## config.mk

```make
export PLATFORM = asap7
export DESIGN_NAME = cdc_event_queue
export DESIGN_NICKNAME = d
export VERILOG_FILES = /design/src/rtl/cdc_event_queue.sv
export SDC_FILE = /design/constraint.sdc
export NUM_CORES = 1
export LEC_CHECK = 0
export BUFFER_PORTS_ARGS = -buffer_cell BUFx4_ASAP7_75t_R
export CAP_MARGIN = 30
export CORE_UTILIZATION = 58
export CORNER = BC
export DETAILED_ROUTE_END_ITERATION = 7
export PLACE_DENSITY = 0.8
export SYNTH_ARGS = -nofsm -noshare
export SYNTH_HDL_FRONTEND = slang
export SYNTH_SLANG_ARGS = --single-unit
```

## constraint.sdc

```tcl
# times in ps, capacitances in fF
create_clock -name clk_i -period 245 [get_ports clk_i]
set_input_delay 36.75 -clock clk_i [delete_from_list [all_inputs] [get_ports clk_i]]
set_output_delay 36.75 -clock clk_i [all_outputs]
set_load 2 [all_outputs]
```

## src/rtl/cdc_event_queue.sv

```systemverilog
// Per-channel saturating event counters, replayed one at a time in round-robin order as fire_o requests to a crossing.
// evt_i to fire_o takes 2 cycles. While ready_i withholds service, events queue up; they drop and set the sticky overflow flag only at counter saturation.
module cdc_event_queue #(
  parameter int  CHANNELS = 4,
  parameter int  CNT_W    = 4,
  localparam int CH_W     = (CHANNELS > 1) ? $clog2(CHANNELS) : 1
) (
  input  logic                clk_i,
  input  logic                rstn_i,
  input  logic [CHANNELS-1:0] evt_i,
  input  logic                ready_i,
  output logic                fire_o,
  output logic [CH_W-1:0]     fireCh_o,
  output logic [CHANNELS-1:0] pending_o,
  output logic [CHANNELS-1:0] overflow_o,
  input  logic [CHANNELS-1:0] overflowClr_i
);

  typedef enum logic [1:0] {IDLE, FIRE, WAIT} stateE;

  localparam logic [CNT_W-1:0] CntMax = '1;

  stateE               state;
  logic [CH_W-1:0]     last;
  logic [CH_W-1:0]     nextCh;
  logic [CH_W-1:0]     idx;
  logic                found;
  logic [CNT_W-1:0]    cnt [CHANNELS];
  logic [CHANNELS-1:0] dec;
  logic [CHANNELS-1:0] full;
  logic [CHANNELS-1:0] ovfSet;

  assign fire_o = (state == FIRE);

  // An event coinciding with its own channel's fire cancels out, so it can never overflow.
  assign ovfSet = evt_i & ~dec & full;

  always_comb begin
    pending_o = '0;
    dec       = '0;
    full      = '0;
    for (int c = 0; c < CHANNELS; c++) begin
      pending_o[c] = (cnt[c] != '0);
      full[c]      = (cnt[c] == CntMax);
      dec[c]       = fire_o && (fireCh_o == CH_W'(c));
    end
  end

  // Round-robin search starting just after the previously served channel.
  always_comb begin
    found  = 1'b0;
    nextCh = '0;
    idx    = '0;
    for (int i = 1; i <= CHANNELS; i++) begin
      idx = CH_W'((int'(last) + i) % CHANNELS);
      if (!found && pending_o[idx]) begin
        found  = 1'b1;
        nextCh = idx;
      end
    end
  end

  always_ff @(posedge clk_i or negedge rstn_i) begin
    if (!rstn_i) begin
      for (int c = 0; c < CHANNELS; c++) begin
        cnt[c] <= '0;
      end
      overflow_o <= '0;
    end else begin
      for (int c = 0; c < CHANNELS; c++) begin
        if (evt_i[c] && !dec[c] && !full[c]) begin
          cnt[c] <= cnt[c] + 1'b1;
        end else if (dec[c] && !evt_i[c]) begin
          cnt[c] <= cnt[c] - 1'b1;
        end
      end
      overflow_o <= ovfSet | (overflow_o & ~overflowClr_i);
    end
  end

  always_ff @(posedge clk_i or negedge rstn_i) begin
    if (!rstn_i) begin
      state    <= IDLE;
      fireCh_o <= '0;
      last     <= CH_W'(CHANNELS - 1);
    end else begin
      case (state)
        IDLE: begin
          if (ready_i && found) begin
            state    <= FIRE;
            fireCh_o <= nextCh;
            last     <= nextCh;
          end
        end
        FIRE: state <= WAIT;
        // ready_i dropping is the crossing's acknowledge of the request.
        WAIT: begin
          if (!ready_i) begin
            state <= IDLE;
          end
        end
        default: state <= IDLE;
      endcase
    end
  end

endmodule

```

# Yosys cells after proc, flatten, opt, wreduce, memory -nomap -nowiden
# Index checks and enable logic that the tools add are counted.
[op_classes]
muxes = 27
n_eq_ne = 11
bitwise = 6
add_sub_neg = 12
order_cmp = 4
reduce_logical = 47
[ops]
columns = ["op", "count"]
rows = [
  ["2-to-1 mux 4 bit", 8],
  ["logical AND 1 bit", 20],
  ["adder 4 x 1 -> 4 bit (second input constant)", 4],
  ["equality test 4 bit (second input constant)", 4],
  ["nonzero test 4 bit", 4],
  ["subtractor 4 x 1 -> 4 bit (second input constant)", 4],
  ["logical NOT 1 bit", 15],
  ["AND 4 bit", 3],
  ["less-than comparator 2 x 3 -> 1 bit (second input constant)", 4],
  ["2-to-1 mux 2 bit", 6],
  ["binary-select mux 1 bit (select 2 bit)", 4],
  ["2-to-1 mux 1 bit", 8],
  ["inverter 4 bit", 2],
  ["nonzero test 2 bit", 4],
  ["equality test 2 bit (second input constant)", 3],
  ["case mux 2 bit (3 select lines)", 1],
  ["adder 2 x 1 -> 2 bit (second input constant)", 2],
  ["adder 2 bit (second input constant)", 2],
  ["equality test 2 x 1 -> 1 bit (second input constant)", 2],
  ["logical NOT 2 bit", 2],
  ["!= test 2 bit (second input constant)", 2],
  ["bitwise OR 4 bit", 1],
  ["AND reduction 2 bit", 2],
]
[totals]
ff_bits = 26
inputBits = 11
word_cells = 115
output_inout_bits = 11

# Longest topological paths before layout
# Gate-level depths: netlist of the first run.
[depth]
ltp_word = 16
ltp_mapped = 7
mapped_depth_nobuf = 7

# Worst setup path after synthesis of the first run
# No wires, ideal clock.
[synth_path]
path_kind = "register to register"
from = "register fireCh_o[1]"
to = "register cnt[10] in the netlist's numbering"
t_required_ps = 230.3
period_less_slack_ps = 205.7
path_stages_with_launch = 8
path_slack_ps = 39.3
arrival_time_ps = 191.0
path_buffers = 0
path_cell_list = "DFFASRHQNx1 INVx4 OR4x1 NAND3x1 INVx1 FAx1 OA211x2 AO21x1"
[synth_via]
elab_chain_cells = 6
word_cells_on_any_way = 8
cone_classes = "eq/ne: 1; mux: 1; reduce/logical: 6"
[synth_rtl]
columns = ["item", "line_no", "text"]
rows = [
  ["start, declared", "13", "output logic [CH_W-1:0] fireCh_o,"],
  ["start signal, assigned", "91", "fireCh_o <= nextCh;"],
  ["equality test 2 x 1 -> 1 bit *", "45", "dec[c] = fire_o && (fireCh_o == CH_W'(c));"],
  ["logical AND 1 bit *", "45", ""],
  ["logical NOT 1 bit", "71", "if (evt_i[c] && !dec[c] && !full[c]) begin"],
  ["logical AND 1 bit (2 in a row)", "71", ""],
  ["2-to-1 mux 4 bit / nonzero test 2 bit (equally long branches)", "--", ""],
  ["end signal, assigned by index", "72", "cnt[c] <= cnt[c] + 1'b1;"],
  ["end signal, assigned by index", "74", "cnt[c] <= cnt[c] - 1'b1;"],
  ["end, declared", "28", "logic [CNT_W-1:0] cnt [CHANNELS];"],
]
# Every way passes the cells marked *; elsewhere a longest branch is shown, timed or not.
# A chain may end at the register's enable or synchronous reset.

# Worst setup path in the final report of the first run
[layout_path]
from = "register state[1]"
to = "register cnt[6] in the netlist's numbering"
[layout_via]
elab_chain_cells = 6
word_cells_on_any_way = 8
cone_classes = "eq/ne: 1; mux: 1; reduce/logical: 6"
[layout_rtl]
columns = ["item", "line_no", "text"]
rows = [
  ["start, declared", "23", "stateE state;"],
  ["start signal, assigned", "83", "state <= IDLE;"],
  ["start signal, assigned", "90", "state <= FIRE;"],
  ["start signal, assigned", "95", "FIRE: state <= WAIT;"],
  ["equality test 2 x 1 -> 1 bit *", "33", "assign fire_o = (state == FIRE);"],
  ["logical AND 1 bit *", "45", ""],
  ["logical NOT 1 bit", "71", ""],
  ["logical AND 1 bit (2 in a row)", "71", ""],
  ["2-to-1 mux 4 bit / nonzero test 2 bit (equally long branches)", "--", ""],
]
# Marks and branches as above.

==> results.md, run 1 <==
- CTS Buf Count: 3
- Gpl congestion: 0.5179
- CP top delay family: simple AND/OR/NAND/NOR gates
- Routed Wire Length: 458 um
- Gr ovfl total: 0
- RSZ-0062 raised after global routing: false
- Top FF cell, synth: DFFASRHQNx1
- Die width: between 8 and 9 um
- Clock sink total: 26
- # diodes: 0
- Worst Hold Slack: about 3.9 ps
- Sequential area share after synthesis: 0.3735
- Final setup viols: 0
- Dpl hpwl: approximately 360 um
- Fmax: 4.499 GHz
- Pleak: about 17 nW
- Root buf cell: BUFx2
- Critical path peak fanout: 7
- Fin. Hold Viols: 0
- Setup TNS: 0 ps
- Drt drc: 0
- Worst R2R End: cnt[6]$_DFFE_PN0P_
- Pin count of the biggest net entering global routing: 27
- Max Root-Sink Buffers: 2
- PnR Total Power: ~0.96 mW
- Slowest CP cell: DFFASRHQNx1
- Die height: 8.745 um
- Run status: finished clean
- Cell chain of the critical path: INVx2 > OR4x2 > NAND3x1 > INVx1 > FAx1 > OA211x2 > AO21x1
- Row count: 24
- WL per Instance: approximately 1.6 um
- Synth warnings: 1
- Synth top area cells: DFFASRHQNx1 37%, NAND2x1 6.0%, AO21x1 5.6%
- Worst Path Required: approximately 270 ps
- Final period utilization: 0.9072
- Buffers on Ports: 21
- Max IR drop VDD: roughly 5200 uV
- Synth Instances: around 190
- First-pass detailed-route iteration total: 2
- CP Capture Type: flip-flop
- FILL cells: 238
- Core area: about 43 sq um
- Pwr/cell area: 30480 mW/mm^2
- Vias/cell: 6.670
- Antenna-violating nets left: 0
- MaxCap Viol Count: 0
- Syn-to-layout area delta: 18.89%
- Worst slew pin tran: between 50 and 60 ps
- Initial DRC Count: 33
- Cell taking the most area after synthesis: DFFASRHQNx1
- Reg2reg path depth: 7
- CTS clk-pin slew, worst paths: just over 30 ps
- Slew Limit Fails: 0
- Vias: just under 2000
- CTS H-tree depth: 1
- Distinct cells, synth: 35
- Max-slew headroom: 0.8204
- Kind of critical path: flip-flop to flip-flop
- Number of gates resized after CTS: 0
- Commonest non-fill, non-tap cell in the layout: INVx1
- Non-Filler Instances: 291
- Syn_area_per_cell: roughly 0.14 sq um
- Crit path largest cell delay: approximately 59 ps
- Period minus WS final: ~220 ps
- Clock latency on the worst-skew pair: approximately 37 ps
- FF-to-FF Start: state[1]$_DFFE_PN0P_
- Most frequent cells in the layout: 32 x INVx1, 26 x DFFASRHQNx1, 26 x TIEHIx1
- Crit start category: flip-flop
- Initial Util: 0.6082
- Nets: 260
- FF-to-FF setup slack: 23 ps
- Placed insts: roughly 290
- Clock Skews: 3.603 ps
- Number of synthesized register bits: 26
- Vias in the first global route: 1772
- TritonCTS clock tree: built
- Post-CTS setup buffers: 0
- Async S/R FF share, synth: 1.000
- Worst path bufs/invs: 2
- Post-route core utilization: 0.7231
- Synth top area share: 0.3735
- GRT Total Usage: 0.07705
- First-pass GRT wire length: approximately 800 um
- Ratio of cells with drive above 1 in the final layout: 0.3004
- Cts hold-fix bufs: 0
- Data arrival, critical path: 247 ps
- # IOs: 22
- Die Footprint: about 76 sq um
- HP Class: input port to asynchronous set/reset pin
- Netlist Area Pre-Place: about 26 sq um
==> final cells by class <==
type | instances | area (sq um) | share of cell area
sequential | 26 | 9.856 | 0.3141
multi-input combinational | 127 | 14.57 | 0.4642
clock buffer | 3 | 0.2187 | 0.006970
tie | 26 | 1.137 | 0.03625
tap | 48 | 1.400 | 0.04461
timing repair buffer | 25 | 2.493 | 0.07946
inverter | 36 | 1.706 | 0.05437
==> Yosys cell counts, types with 6 or more instances <==
cell and instances:
INVx1 32, OR4x1 9, AO21x1 17, AND2x2 6, AND3x1 7, DFFASRHQNx1 26, NAND2x1 18, OA211x2 9
XNOR2x2 6
==> cells by family after synthesis <==
family / after synthesis / synth area share
AO/OA/AOI/OAI: 49 / 0.2215
AND/OR/NAND/NOR: 66 / 0.2497
flip-flops: 26 / 0.3735
buffers and inverters: 39 / 0.07293
other: 1 / 0.001657
adder cells (fa/ha/maj): 4 / 0.03094
XOR/XNOR: 8 / 0.04972
==> how the worst max path moves through the flow <==
stage / start / end / depth (start not counted)
floorplan: fireCh_o[1]$_DFFE_PN0P_ / cnt[10]$_DFFE_PN0P_ / 7
global placement: fireCh_o[0]$_DFFE_PN0P_ / cnt[2]$_DFFE_PN0P_ / 6
detailed placement: fireCh_o[0]$_DFFE_PN0P_ / cnt[2]$_DFFE_PN0P_ / 6
CTS: fireCh_o[1]$_DFFE_PN0P_ / cnt[6]$_DFFE_PN0P_ / 6
global route: state[1]$_DFFE_PN0P_ / cnt[2]$_DFFE_PN0P_ / 7
finish: state[1]$_DFFE_PN0P_ / cnt[6]$_DFFE_PN0P_ / 7
==> per-layer routing <==
layer	vias up	GRT usage	routed length, um
M1	745	-	-
M2	1066	0.1825	168
M3	116	0.1534	237
M4	14	0.01609	38
M5	0	0.02357	15
M6	0	0	0
M7	-	0	0
==> registers in the layout, summed over array words and instances, names as in the netlist <==
name        cells
state           2
fireCh_o        2
cnt            16
last            2
overflow_o      4
==> power by group <==
part	internal [mW]	total [mW]	switching (mW)	leakage (nW)
clock	0.0169	0.0626	0.0457	0.130
sequential	0.253	0.367	0.114	3.04
combinational	0.275	0.527	0.251	13.4
==> per-stage QoR <==
stage / area (sq um) / setup slack (ps)
2_1_floorplan: 27.48 / 39.30
3_3_place_gp: 31.16 / 32.24
3_5_place_dp: 31.16 / 28.83
4_1_cts: 31.38 / 24.71
5_1_grt: 31.38 / 18.14
6_report: 31.38 / 22.74
Note: power is estimated with default switching activity, not from simulation.
==> run 2: changes to the inputs <==
- CORE_UTILIZATION: 58 -> 55
- PLACE_DENSITY: 0.8 -> 0.77
==> run 2 against run 1 <==
Compared with the run above:
- critical path depth is 3 lower
- clock power is 12% higher
- highest routed layer unchanged
- worst setup slack worse by 3.1 ps
- largest cell class unchanged
==> results.md, run 2 (synthesis results as in run 1) <==
- Run status: finished clean
- Worst Hold Slack: 3.446 ps (-0.4839 ps)
- Max FFs per register: 16 (unchanged)
- Nets: 263 (+1.2%)
- Core area: 46.29 sq um (+6.7%)
- GRT Total Usage: 0.07316 (-0.003885)
- Ratio of cells with drive above 1 in the final layout: 0.3117 (+0.01133)
- RSZ-0062 raised after global routing: false
- Max IR drop VDD: 5136 uV (-1.5%)
- CP Capture Type: output pin
- Syn-to-layout area delta: 20.33%
- CTS clk-pin slew, worst paths: 33 ps (+3 ps)
- Pwr/cell area: 30550 mW/mm^2 (+0.23%)
- Critical path peak fanout: 8 (+1)
- FF-to-FF Start: fireCh_o[0]$_DFFE_PN0P_
- Post-route core utilization: 0.6860 (-0.03713)
- Gr ovfl total: 0 (unchanged)
- Final setup viols: 0 (unchanged)
- Largest registers: cnt (16), overflow_o (4)
- Non-Filler Instances: 297 (+2.1%)
- Pleak: 16.83 nW (+1.4%)
- Die Footprint: 79.67 sq um (+4.2%)
- Placed Area: 31.39 sq um (+0.75%)
- Drt drc: 0 (unchanged)
- Vias/cell: 6.630 (-0.61%)
- Design Area, Final: 31.76 sq um (+1.2%)
- Slowest CP cell: DFFASRHQNx1
- Dpl hpwl: 344.3 um (-5.5%)
- Die width: 8.926 um (+2.1%)
- Placed insts: 292 (+1.4%)
- Die height: 8.926 um (+2.1%)
- Gpl congestion: 0.5361 (+3.5%)
- Max-slew headroom: 0.8257 (+0.005240)
- Register Area: 9.856 sq um (unchanged)
- FILL cells: 286 (+20%)
- Clock sink total: 26 (unchanged)
- Worst Path Required: 208 ps (-61 ps)
- Root buf cell: BUFx2
- Vias in the first global route: 1806 (+1.9%)
- Max layer used: M5
- Slew Limit Fails: 0 (unchanged)
- M4 WL: 37 um (-2.6%)
- Fmax: 4.437 GHz (-1.4%)
- Post-CTS setup buffers: 0 (unchanged)
- WL per Instance: 1.488 um (-5.4%)
- Vias: 1969 (+1.4%)
- WL M3: 215 um (-9.3%)
- Antenna-violating nets left: 0 (unchanged)
- TritonCTS clock tree: built
- Crit path largest cell delay: 57 ps (-2 ps)
- # IOs: 22 (unchanged)
- Most frequent cells in the layout: 32 x INVx1, 26 x DFFASRHQNx1, 26 x TIEHIx1
- Initial Util: 0.5701 (-0.03812)
- Worst slew pin tran: 55.78 ps (-1.677 ps)
- MaxCap Viol Count: 0 (unchanged)
- Clock Skews: 3.425 ps (-0.1785 ps)
- WL M2: 175 um (+4.2%)
- CTS Buf Count: 3 (unchanged)
- Pin count of the biggest net entering global routing: 27 (unchanged)
- Buffers on Ports: 21 (unchanged)
- # diodes: 0 (unchanged)
- Initial DRC Count: 16 (-52%)
- Cts hold-fix bufs: 0 (unchanged)
- Area of the multi-input gates: 14.57 sq um (unchanged)
- Commonest non-fill, non-tap cell in the layout: INVx1
- CTS H-tree depth: 1 (unchanged)
- Top reg by flops: cnt
- Row count: 25 (+4.2%)
- Kind of critical path: flip-flop to output pin
- HP Class: input port to flip-flop
- Routed Wire Length: 442 um (-3.5%)
- First-pass GRT wire length: 756 um (-3.8%)
- Worst Setup SP: cnt[13]$_DFFE_PN0P_
- Max Root-Sink Buffers: 2 (unchanged)
- Period minus WS final: 225.4 ps (+3.104 ps)
- Fin. Hold Viols: 0 (unchanged)
- Number of gates resized after CTS: 0 (unchanged)
- Final period utilization: 0.9198 (+0.01267)
- First-pass detailed-route iteration total: 3 (+1)
- Hold_sp: overflowClr_i[2]
- Cell chain of the critical path: BUFx3 > AND4x2 > INVx1 > BUFx4
- Setup TNS: 0 ps (unchanged)
- Data arrival, critical path: 189 ps (-58 ps)
- Clock latency on the worst-skew pair: 38 ps (about the same)
- Crit start category: flip-flop
==> run 2: cell count changes in the layout (fill, tap and decap cells not counted), sizes merged <==
cell	delta
BUF	+3
INV	+1
==> run 2: stage by stage <==
| step | power (mW) | setup slack, ps |
|---|---|---|
| after floorplan | 0.7967 | 39.30 |
| after global routing | 1.006 | 13.99 |
| after detailed placement | 0.9040 | 30.89 |
| final | 0.9702 | 19.64 |
| after CTS | 0.9718 | 19.47 |
| after global placement | 0.9007 | 32.48 |
==> run 2: path summary, 6_finish.rpt <==
kind                                           end  slack (ps)  depth (start not counted)
max                                   pending_o[0]          20                          4
min                        overflow_o[2]$_DFF_PN0_           3                          2
max reg2reg                     cnt[2]$_DFFE_PN0P_          24                          6
min reg2reg                overflow_o[0]$_DFF_PN0_          39                          1
max in group asynchronous      last[1]$_DFFE_PN1P_         201                          2
min in group asynchronous  overflow_o[2]$_DFF_PN0_          12                          2
==> run 2: critical path: cells and delay by family, from the launching register on <==
kind                   cells  cell delay [ps]
DFF                        1               57
buffers and inverters      3               55
and+or+nand+nor            1               36
==> run 2: cell type report <==
cell class	count	area share
Multi-Input combinational cell	127	0.4587
Sequential cell	26	0.3104
Timing Repair Buffer	28	0.08632
Inverter	36	0.05372
Tap cell	50	0.04591
Tie cell	26	0.03581
Clock buffer	3	0.006887
Clock inverter	1	0.002296
==> run 2: where the power goes <==
group          total, mW  internal [mW]  switching [mW]
Combinational      0.544          0.283           0.260
Clock             0.0700         0.0193          0.0506
Sequential         0.357          0.253           0.104
Total              0.970          0.556           0.415
==> run 2: routing by layer <==
metal	up-vias	track usage
M4	15	0.01626
M5	0	0.02418
M2	1087	0.1736
M1	751	-
M6	0	0
M7	-	0
M3	116	0.1425
